<file path="config.mk">
export PLATFORM = ihp-sg13g2
export DESIGN_NAME = mem_arbiter
export DESIGN_NICKNAME = d
export VERILOG_FILES = /design/src/rtl/mem_arbiter.sv
export SDC_FILE = /design/constraint.sdc
export NUM_CORES = 1
export LEC_CHECK = 0
export ABC_AREA = 1
export ABC_CLOCK_PERIOD_IN_PS = 3980
export BUFFER_PORTS_ARGS = -buffer_cell sg13g2_buf_2
export CAP_MARGIN = 10
export CORE_ASPECT_RATIO = 0.9
export CORE_MARGIN = 20
export CORE_UTILIZATION = 50
export DETAILED_ROUTE_END_ITERATION = 7
export GPL_TIMING_DRIVEN = 0
export PLACE_DENSITY = 0.82
export SETUP_SLACK_MARGIN = 0.1
export SKIP_LAST_GASP = 1
export SYNTH_ARGS = -nofsm -noshare
export SYNTH_HDL_FRONTEND = slang
export SYNTH_SLANG_ARGS = --single-unit
</file>
<file path="constraint.sdc">
create_clock -name clk -period 3.98 [get_ports clk]
set_input_delay 0.995 -clock clk [delete_from_list [all_inputs] [get_ports clk]]
set_output_delay 0.995 -clock clk [all_outputs]
set_load 0.05 [all_outputs]
</file>
<file path="src/rtl/mem_arbiter.sv">
// Two-requester memory arbiter: instruction fetch and data load/store share one
// memory port, with one transaction outstanding, fetch anti-starvation and an ack timeout.
module mem_arbiter #(
  parameter int STARVE_LIMIT = 4,
  parameter int TIMEOUT      = 15
) (
  input  logic        clk,
  input  logic        reset,
  input  logic        if_req,
  input  logic [31:0] if_addr,
  output logic [31:0] if_rdata,
  output logic        if_valid,
  input  logic        dm_req,
  input  logic        dm_we,
  input  logic [31:0] dm_addr,
  input  logic [31:0] dm_wdata,
  output logic [31:0] dm_rdata,
  output logic        dm_valid,
  output logic        mem_req,
  output logic        mem_we,
  output logic [31:0] mem_addr,
  output logic [31:0] mem_wdata,
  input  logic [31:0] mem_rdata,
  input  logic        mem_ack,
  output logic        stall_f,
  output logic        stall_m,
  output logic        mem_err,
  output logic [1:0]  fsm_state
);

  // Handshakes: if_req/dm_req stay high until their one-cycle valid pulse;
  // mem_req and its address/data stay constant until mem_ack (or timeout).
  localparam int SW = $clog2(STARVE_LIMIT + 1);
  localparam int TW = $clog2(TIMEOUT + 1);
  localparam logic [SW-1:0] STARVE_MAX = SW'(STARVE_LIMIT);
  localparam logic [TW-1:0] TMO_LAST   = TW'(TIMEOUT - 1);

  typedef enum logic [1:0] {
    IDLE  = 2'd0,
    FETCH = 2'd1,
    DATA  = 2'd2
  } state_t;

  state_t        state;
  logic [SW-1:0] starve_cnt;
  logic [TW-1:0] tmo_cnt;
  logic          fetch_win;

  assign fetch_win = if_req && (!dm_req || (starve_cnt == STARVE_MAX));
  assign stall_f   = if_req & ~if_valid;
  assign stall_m   = dm_req & ~dm_valid;
  assign fsm_state = state;

  always_ff @(posedge clk or posedge reset) begin
    if (reset) begin
      state      <= IDLE;
      starve_cnt <= '0;
      tmo_cnt    <= '0;
      mem_req    <= 1'b0;
      mem_we     <= 1'b0;
      mem_addr   <= 32'h0;
      mem_wdata  <= 32'h0;
      if_rdata   <= 32'h0;
      dm_rdata   <= 32'h0;
      if_valid   <= 1'b0;
      dm_valid   <= 1'b0;
      mem_err    <= 1'b0;
    end else begin
      if_valid <= 1'b0;
      dm_valid <= 1'b0;
      case (state)
        IDLE: begin
          tmo_cnt <= '0;
          if (fetch_win) begin
            state      <= FETCH;
            mem_req    <= 1'b1;
            mem_we     <= 1'b0;
            mem_addr   <= if_addr & ~32'h3;
            starve_cnt <= '0;
          end else if (dm_req) begin
            state     <= DATA;
            mem_req   <= 1'b1;
            mem_we    <= dm_we;
            mem_addr  <= dm_addr & ~32'h3;
            mem_wdata <= dm_wdata;
            if (if_req && (starve_cnt != STARVE_MAX)) starve_cnt <= starve_cnt + 1'b1;
          end
        end
        FETCH: begin
          if (mem_ack || (tmo_cnt == TMO_LAST)) begin
            if (mem_ack) if_rdata <= mem_rdata;
            else         mem_err  <= 1'b1;
            if_valid <= 1'b1;
            state    <= IDLE;
            mem_req  <= 1'b0;
            mem_we   <= 1'b0;
          end else begin
            tmo_cnt <= tmo_cnt + 1'b1;
          end
        end
        DATA: begin
          if (mem_ack || (tmo_cnt == TMO_LAST)) begin
            // Stores complete without touching the load data register.
            if (mem_ack && !mem_we) dm_rdata <= mem_rdata;
            if (!mem_ack)           mem_err  <= 1'b1;
            dm_valid <= 1'b1;
            state    <= IDLE;
            mem_req  <= 1'b0;
            mem_we   <= 1'b0;
          end else begin
            tmo_cnt <= tmo_cnt + 1'b1;
          end
        end
        default: begin
          state   <= IDLE;
          mem_req <= 1'b0;
          mem_we  <= 1'b0;
        end
      endcase
    end
  end

endmodule

</file>
### Word-level counts from Yosys, hierarchy flattened

Cells that the tools add are included.
Widths: inputs -> output; s select.

* bitwise logic cells: 6
* magnitude comparators: 0
* equality and inequality tests: 8
* muxes and demuxes: 21
* shifts and indexed selects: 0
* $add $sub $neg: 2
* reduce and logical (&&, ||, !) cells: 20
* multipliers: 0
* divide/modulo/power cells: 0

Operator list (count)
* $mux 32: 2
* $reduce_and 3->1: 5
* $mux 3: 3
* $mux 1: 8
* $pmux 4 s2: 1
* $mux 2: 3
* $ne 3x3->1 const B: 2
* $reduce_and 2->1: 3
* $reduce_bool 2->1: 3
* $add 4x1->4 const B: 1
* $eq 4x4->1 const B: 1
* $mux 4: 1
* $not 1->1: 4
* $pmux 1 s2: 2
* $pmux 2 s2: 1
* $add 3x1->3 const B: 1
* $eq 3x3->1 const B: 1
* $logic_and 1x1->1: 3
* $and 1x1->1: 2
* $eq 2x1->1 const B: 1
* $eq 2x2->1 const B: 1
* $logic_not 1->1: 2
* $logic_not 2->1: 1
* $logic_or 1x1->1: 2
* other kinds (3): 3

* bits in registers: 142
* memories: 0
* output and inout port bits: 137
* bits in read-only memories: 0
* bits in latches: 0
* memory bits (writable): 0
* input bits: 134

### Longest topological paths before layout

Gate-level depths: netlist (run 1).

* depth after elaboration: 5
* gate-level depth with buffers: 9
* gate-level depth less buffers: 8

### Worst setup path after synthesis (run 1)

OpenSTA, ideal clock, no wires.

* path kind: in2out
* start: input if_req
* end: output stall_f
* arrival: 1461 ps
* stages: 3
* path buffers: 1
* setup slack: 1524 ps
* path through: buf_2 -> inv_1 -> nor2_1

* longest elaborated chain between the ends: 1

RTL lines
* from (decl): RTL line 9 `input logic if_req,`
* $and 1x1->1: RTL line 50 `assign stall_f = if_req & ~if_valid;`
* to (decl): RTL line 25 `output logic stall_f,`

No other way between the ends.

### Final worst setup path (run 1)

* start: input dm_req
* end: output stall_m

* longest elaborated chain between the ends: 1

RTL lines
* from (decl): RTL line 13 `input logic dm_req,`
* $and 1x1->1: RTL line 51 `assign stall_m = dm_req & ~dm_valid;`
* to (decl): RTL line 26 `output logic stall_m,`

No other way between the ends.

==> results_dict.tcl, run 1 <==
set metrics [dict create \
    layout.cells.non_filler 1122 \
    cts_setup_buffers 0 \
    dp_hpwl_microns 25000 \
    layout.nets 1246 \
    yosys-mux-area-fraction 0 \
    post_cts_resized 0 \
    failed_checks "max-fanout violations" \
    post-route-util 0.718 \
    synth_compound_area_frac 0.0559 \
    rsz0062_at_grt "false" \
    clkSinkCount 140 \
    final_cell_mix "279 x buf_2, 234 x nand2_1, 140 x dfrbpq_1" \
    gp_congestion 0.552 \
    cts_tree "done" \
    r2r_slack_ns 2.50 \
    avgSynthCellArea_sq_um 16.0 \
    synth-seq-cells 140 \
    ios 271 \
    tightestPinTransition_ns 0.260 \
    drtAntennaViolNets 0 \
    timing.rr.start "starve_cnt[0]" \
    whs_path_depth 2 \
    grt_pass1_vias 6366 \
    taps 0 \
    dp_cells 1061 \
    grt_max_degree 17 \
    drv_fanout 1 \
    cts_hold_buf 0 \
    period_share 0.638 \
    hold_end "mem_wdata[27]" \
    ys_seq_area_frac 0.589 \
    root_buffer "buf_8" \
    finalInstanceArea_sq_mm 0.0161 \
    core_area_sq_mm 0.0224 \
    drcViolationCount 0 \
    post_dp_cell_area_sq_mm 0.0145 \
    area_growth_pct 38.3 \
    hold_slack_ns 0.285 \
    clk_pin_slew_worst_paths_ns 0.03 \
    grt_overflow_total 0 \
    yosys.area_share.simple 0.251 \
    cts_buffers 49 \
    drive_gt1_frac 0.319 \
    p_leak_nw 524 \
    dieArea_sq_mm 0.0371 \
    cts_max_path_buffers 3 \
    cap_violations 0 \
    setup_viol 0 \
    viasPerCell 5.65 \
    drt-initial-drc-count 363 \
    crit_path_start_kind "input pin" \
    die_height_microns 185 \
    maxSlewHeadroom 0.896 \
    crit_required_ns 2.98 \
    p_total_w 0.00717 \
    end_kind "primary output" \
    yosys_warnings 1 \
    clock_skew_ns 0.00668 \
    fin_crit_ns 2.54 \
    hold_viol 0 \
    drt_first_pass_iters 4 \
    h-tree-depth 5 \
    syn-cell-area_sq_mm 0.0116 \
    clock.fmax_mhz 394 \
    worst-setup-path-type "input pin to primary output" \
    ir_drop_uv 9140 \
    rr_worst_depth 10 \
    grt_use_total 0.114 \
    antenna_found_initial 0 \
    cp_max_fo 8 \
    r2r_end "mem_we" \
    portBuffers 262 \
    hp-start "mem_wdata[27]" \
    synth-xor-area-share 0.00125 \
    yosysUniqueCellTypes 21 \
    vias 6343 \
    fp.dieW_microns 201 \
    cp-startpoint "dm_req" \
    num_antenna_cells 0 \
    hold_class "flop to flop" \
    crit_arrival_ns 1.54 \
    routed_wl_microns 32000 \
    p_per_area_mw_per_mm2 445 \
    final_common_cell "buf_2" \
    initial_core_util 0.519 \
    maxSlewViolCount 0 \
    grt_pass1_wl_microns 47400 \
    status "complete, but fails checks" \
    avgRoutedWirePerCell_microns 28.5 \
    std_cell_rows 37 \
    synthCells 729 \
    synth_comb_area_leader "simple AND/OR/NAND/NOR gates" \
    insertion_delay_ns 0.36 \
]
## critical path, cell delays in order
cell,delay [ns]
buf_4,0.07
buf_1,0.17
inv_1,0.08
nor2_1,0.06
buf_2,0.16
## Yosys cell counts
master    number  area share
dfrbpq_1     140        0.59
nor2_2         5      0.0047
nand2_1      234        0.15
buf_8          8       0.016
nand3b_1       1      0.0011
o21ai_1       68       0.053
inv_1        103       0.048
nor2b_1        4      0.0031
nor3_1         3      0.0023
a21oi_1        1     0.00078
buf_4         12       0.015
buf_1         12      0.0075
nor2_1         8      0.0050
xnor2_1        1      0.0012
buf_2         17       0.013
nand2_2        3      0.0028
inv_4          2      0.0019
a21o_1         2      0.0022
tielo          1     0.00062
nand4_1       34       0.032
nand3_1       70       0.055
## cell families after synthesis
| kind of cell | after synthesis |
|---|---|
| xor gates and xnor gates | 1 |
| AOI/OAI and AO/OA | 71 |
| DFF | 140 |
| and+or+nand+nor | 362 |
| other | 1 |
| buffers and inverters | 154 |
## registers in the layout, indices dropped and copies added, names as in the netlist
name / count
mem_req: 1
dm_rdata: 32
mem_we: 1
fsm_state: 2
mem_addr: 30
dm_valid: 1
if_rdata: 32
if_valid: 1
mem_err: 1
tmo_cnt: 4
mem_wdata: 32
starve_cnt: 3
## stage by stage
step                      setup TNS [ns]  setup slack (ns)
after global placement            -70.86            -0.538
after detailed placement               0              1.45
after global routing                   0              1.38
after floorplan                        0             0.388
after CTS                              0              1.45
final                                  0              1.44
## per-layer routing
metal,part of all wire,global-route usage,wire [microns]
Metal3,0.40,0.163,12900
Metal4,0.043,0.00204,1370
Metal5,0.0020,0,64
Metal2,0.55,0.305,17700
## area by class of cell
type	count	area [sq um]
inverters	105	582
clock buffers	49	1500
flip-flops and latches	140	6860
repair buffers	331	2880
clock inverters	12	65.3
multi-input cells	434	3590
tie cells	2	14.5
fillers	1030	6330
plain buffers	49	604
## power by group
group          switching (W)  internal, W  total [W]
logic                0.00174     0.000681    0.00242
registers           0.000224      0.00281    0.00303
clock network       0.000519      0.00120    0.00172
## worst max-delay path by stage
stage                          endpoint  cells after the start
after detailed placement        stall_m                      5
after floorplan             dm_rdata[0]                      1
after global routing            stall_m                      5
after CTS                       stall_m                      5
after global placement    mem_wdata[21]                      2
final                           stall_m                      5
Note: power is estimated with default switching activity, not from simulation.
==> run 2, diff against run 1 <==
ABC_CLOCK_PERIOD_IN_PS = 2300   (was 3980)
CORE_UTILIZATION = 45   (was 50)
PLACE_DENSITY = 0.78   (was 0.82)
clock period = 2.3 ns   (was 3.98 ns; I/O delays follow)
==> results_dict.tcl, run 2 (synthesis gave the netlist of run 1 again) <==
set metrics [dict create \
    post_cts_resized 0 \
    worst_slack_ns 0.585 \
    drive_gt1_frac 0.320 \
    cap_violations 0 \
    period_share 0.746 \
    cts_hold_buf 0 \
    maxSlewViolCount 0 \
    crit_slowest_cell "buf_1" \
    cts_buffers 49 \
    status "complete, but fails checks" \
    maxSlewHeadroom 0.895 \
    vias 6211 \
    core_area_sq_mm 0.0249 \
    end_kind "primary output" \
    clock.fmax_mhz 583 \
    worst-path-buf-inv 4 \
    cts_setup_buffers 0 \
    dieArea_sq_mm 0.0404 \
    p_total_w 0.0124 \
    crit_arrival_ns 1.14 \
    failed_checks "max-fanout violations" \
    worst-setup-path-type "input pin to primary output" \
    p_leak_nw 677 \
    avgRoutedWirePerCell_microns 28.1 \
    hold_viol 0 \
    layout.nets 1245 \
    cp_max_fo 8 \
    root_buffer "buf_8" \
    gp_congestion 0.588 \
    num_antenna_cells 0 \
    drcViolationCount 0 \
    dp_cells 1060 \
    drt-initial-drc-count 280 \
    grt_max_degree 17 \
    viasPerCell 5.54 \
    crit_path_start_kind "input pin" \
    grt_use_total 0.104 \
    setup_tns_ns 0 \
    crit_family "buffers and inverters" \
    grt_pass1_wl_microns 46700 \
    hold_class "flop to flop" \
    tightestPinTransition_ns 0.262 \
    drt_first_pass_iters 4 \
    ios 271 \
    antenna_found_initial 0 \
    path_cells "buf_4, buf_1, inv_1, nor2_1, buf_2" \
    final_common_cell "buf_2" \
    routed_wl_microns 31500 \
    die_height_microns 193 \
    taps 0 \
    num-fill-cells 1253 \
    cts_tree "done" \
    fp.dieW_microns 210 \
    ir_drop_uv 10500 \
    clk_pin_slew_worst_paths_ns 0.02 \
    h-tree-depth 5 \
    setup_viol 0 \
    insertion_delay_ns 0.37 \
    initial_core_util 0.467 \
    drv_fanout 1 \
    std_cell_rows 39 \
    clkSinkCount 140 \
    drtAntennaViolNets 0 \
    reg_top3 "dm_rdata x32, if_rdata x32, mem_wdata x32" \
    fin_crit_ns 1.71 \
    area_growth_pct 38.2 \
    crit_required_ns 1.73 \
    grt_overflow_total 0 \
    portBuffers 262 \
    layout.cells.non_filler 1121 \
    rsz0062_at_grt "false" \
    cts_max_path_buffers 3 \
    p_per_area_mw_per_mm2 769 \
    clock_skew_ns 0.00575 \
    grt_pass1_vias 6394 \
    dp_hpwl_microns 25200 \
    final_cell_mix "279 x buf_2, 234 x nand2_1, 140 x dfrbpq_1" \
    preCtsSetupSlack_ns 0.303 \
    max_stage_delay_ns 0.17 \
]
run 2: worst paths after layout:
check	startpoint	to	slack [ns]	cells after the start
setup / recovery	dm_req	stall_m	0.59	5
hold reg to reg	mem_err	mem_err	0.28	1
hold / removal	mem_err	mem_err	0.28	1
min in group asynchronous	reset	tmo_cnt[2]	0.62	3
max in group asynchronous	reset	dm_rdata[21]	0.85	6
setup reg to reg	starve_cnt[0]	mem_addr[18]	0.87	11
run 2: cell type report:
cell class                 instances  area [sq um]  share of cell area
timing repair buffer             330          2870               0.178
sequential                       140          6860               0.426
tie                                2          14.5            0.000902
buffer                            49           604              0.0375
multi-input combinational        434          3590               0.223
clock buffer                      49          1500              0.0935
inverter                         105           584              0.0363
clock inverter                    12          65.3             0.00406
run 2: through the flow:
stage / area (sq um) / hold WS (ns) / utilization
global route: 16100 / 0.295 / 0.646
finish: 16100 / 0.283 / 0.646
detailed placement: 14500 / 0.276 / 0.583
global placement: 14000 / 0.274 / 0.563
CTS: 16100 / 0.284 / 0.646
floorplan: 11700 / 0.282 / -
run 2: where the power goes:
group | switching [W] | internal [W] | total, W
Sequential | 0.000386 | 0.00485 | 0.00524
Combinational | 0.00298 | 0.00118 | 0.00416
Clock | 0.000893 | 0.00207 | 0.00297
Total | 0.00426 | 0.00811 | 0.0124
run 2: metal layers:
metal	up-vias	track usage	wire [microns]
Metal5	-	0	6
Metal1	3190	-	-
Metal4	2	0.00157	712
Metal2	2888	0.275	17900
Metal3	131	0.155	13000
==> run 3, diff against run 2 <==
ABC_AREA = 0   (was 1)
ABC_CLOCK_PERIOD_IN_PS = 1500   (was 2300)
CORE_UTILIZATION = 44   (was 45)
PLACE_DENSITY = 0.77   (was 0.78)
clock period = 1.5 ns   (was 2.3 ns; I/O delays follow)
==> results_dict.tcl, run 3 <==
set metrics [dict create \
    drt_first_pass_iters 4 \
    synth.most_common_cell "dfrbpq_1" \
    hold_class "input pin to flop" \
    drtAntennaViolNets 0 \
    r2r_slack_ns 0.15 \
    crit_required_ns 1.74 \
    crit_arrival_ns 1.59 \
    preCtsSetupSlack_ns -0.169 \
    drv_fanout 1 \
    layout.cells.non_filler 839 \
    crit_slowest_cell "dfrbpq_1" \
    synthCells 462 \
    fp.dieW_microns 206 \
    root_buffer "buf_8" \
    yosysUniqueCellTypes 32 \
    area_growth_pct 40.4 \
    grt_use_total 0.0908 \
    failed_checks "max-fanout violations" \
    cts_tree "done" \
    gp_congestion 0.600 \
    h-tree-depth 5 \
    ys_seq_area_frac 0.628 \
    cts_buffers 49 \
    std_cell_rows 38 \
    syn-cell-area_sq_mm 0.0109 \
    worst_slack_ns 0.150 \
    avgSynthCellArea_sq_um 23.6 \
    dp_cells 775 \
    drcViolationCount 0 \
    max_stage_delay_ns 0.19 \
    timing.rr.start "fsm_state[0]" \
    viasPerCell 5.70 \
    p_per_area_mw_per_mm2 1310 \
    dieArea_sq_mm 0.0390 \
    clk_pin_slew_worst_paths_ns 0.03 \
    avgRoutedWirePerCell_microns 32.2 \
    vias 4785 \
    drive_gt1_frac 0.429 \
    insertion_delay_ns 0.36 \
    whs_path_depth 3 \
    clkSinkCount 140 \
    grt_pass1_vias 5135 \
    drt-initial-drc-count 231 \
    tightestPinTransition_ns 0.275 \
    status "complete, but fails checks" \
    period_share 0.900 \
    cts_hold_buf 0 \
    maxSlewViolCount 0 \
    yosys.area.top_type "dfrbpq_1" \
    synthFlopType "dfrbpq_1" \
    final_common_cell "buf_2" \
    dp_hpwl_microns 21700 \
    grt_overflow_total 0 \
    ios 271 \
    r2r_end "mem_wdata[0]" \
    routed_wl_microns 27000 \
    rsz0062_at_grt "true" \
    rr_worst_depth 10 \
    hold_viol 0 \
    antenna_found_initial 0 \
    end_kind "flop" \
    hold_end "mem_addr[10]" \
    seqCellArea_sq_mm 0.00686 \
    grt_max_degree 17 \
    hp-start "dm_addr[10]" \
    final_cell_mix "276 x buf_2, 140 x dfrbpq_1, 93 x mux2_1" \
    synth-seq-cells 140 \
    cts_max_path_buffers 3 \
    path_cells "buf_8, buf_4, nor2_2, buf_8, buf_4, and3_1, buf_8, buf_16, buf_4, mux2_1" \
    crit_path_start_kind "flop" \
    synth.area.top_cells "dfrbpq_1 63%, mux2_1 15%, a22oi_1 3.1%" \
    clock_skew_ns 0.00484 \
    p_leak_nw 676 \
    taps 0 \
    yosys_warnings 1 \
    grt_pass1_wl_microns 39400 \
    multi_input_area_sq_mm 0.00321 \
    clock.fmax_mhz 741 \
    fin_crit_ns 1.35 \
    ir_drop_uv 17800 \
    initial_core_util 0.459 \
    num-fill-cells 1104 \
    layout.nets 963 \
    worst-setup-path-type "flop to flop" \
    num_antenna_cells 0 \
    synth.top_cell.area_share 0.628 \
    setup_viol 0 \
    portBuffers 261 \
    die_height_microns 189 \
    cp_max_fo 8 \
    maxSlewHeadroom 0.890 \
    reg_top3 "dm_rdata x32, if_rdata x32, mem_wdata x32" \
    cap_violations 0 \
    core_area_sq_mm 0.0238 \
    synth_common_cells "140 x dfrbpq_1, 93 x mux2_1, 36 x nand2_1" \
]
[run 3: how the worst max path moves through the flow]
stage	from	end	slack, ns
after floorplan	dm_req	stall_m	0.30
after global placement	reset	mem_addr[8]	-0.003
after detailed placement	fsm_state[0]	mem_wdata[22]	-0.17
after CTS	fsm_state[0]	mem_wdata[11]	0.13
after global routing	fsm_state[0]	mem_addr[5]	0.09
final	fsm_state[0]	mem_wdata[0]	0.15
[run 3: cells by family after synthesis]
family | after synthesis | synth area share
DFF | 140 | 0.628
muxes | 96 | 0.160
AOI/OAI and AO/OA | 77 | 0.0710
and+or+nand+nor | 74 | 0.0579
buffers and inverters | 70 | 0.0766
xor gates and xnor gates | 4 | 0.00532
other | 1 | 0.000665
[run 3: metal layers]
layer	GRT usage	share of wire	vias up	wire, microns
Metal5	0	0	-	0
Metal4	0.00193	0.020	0	534
Metal3	0.146	0.45	97	12100
Metal2	0.224	0.53	2245	14300
Metal1	-	-	2443	-
[run 3: where the power goes]
| group | internal (W) | total (W) | switching [W] |
|---|---|---|---|
| Sequential | 0.00754 | 0.00815 | 0.000617 |
| Combinational | 0.00278 | 0.00748 | 0.00469 |
| Clock | 0.00318 | 0.00451 | 0.00133 |
| Total | 0.0135 | 0.0201 | 0.00664 |
[run 3: critical path: cells and delay by family (launching register included)]
| kind | cells | cell delay (ns) |
|---|---|---|
| buffers and inverters | 7 | 0.64 |
| and+or+nand+nor | 2 | 0.22 |
| DFF | 1 | 0.19 |
| muxes | 1 | 0.18 |
[run 3: timing repair]
item / 4_1_cts / 5_1_grt
setup endpoints to repair: 52 / 32
gates resized for setup: 10 / 8
setup buffers: 0 / 3
hold endpoints to repair: 0 / 0
[run 3: layout make-up]
class / instances / area share
buffer: 35 / 0.0422
inverter: 35 / 0.0128
clock inverter: 12 / 0.00426
clock buffer: 49 / 0.0982
multi-input combinational: 251 / 0.210
sequential: 140 / 0.448
timing repair buffer: 315 / 0.184
tie: 2 / 0.000947
[run 3: through the flow]
stage                     TNS, ns  hold slack, ns   util  total power, W  instance area, sq um
final                           0           0.183  0.644          0.0201                 15300
after global routing            0           0.159  0.644          0.0209                 15300
after CTS                       0           0.161  0.642          0.0202                 15300
after detailed placement    -5.16           0.278  0.575          0.0156                 13700
after global placement    -0.0191           0.275  0.559          0.0153                 13300
after floorplan                 0           0.292      -          0.0133                 10900
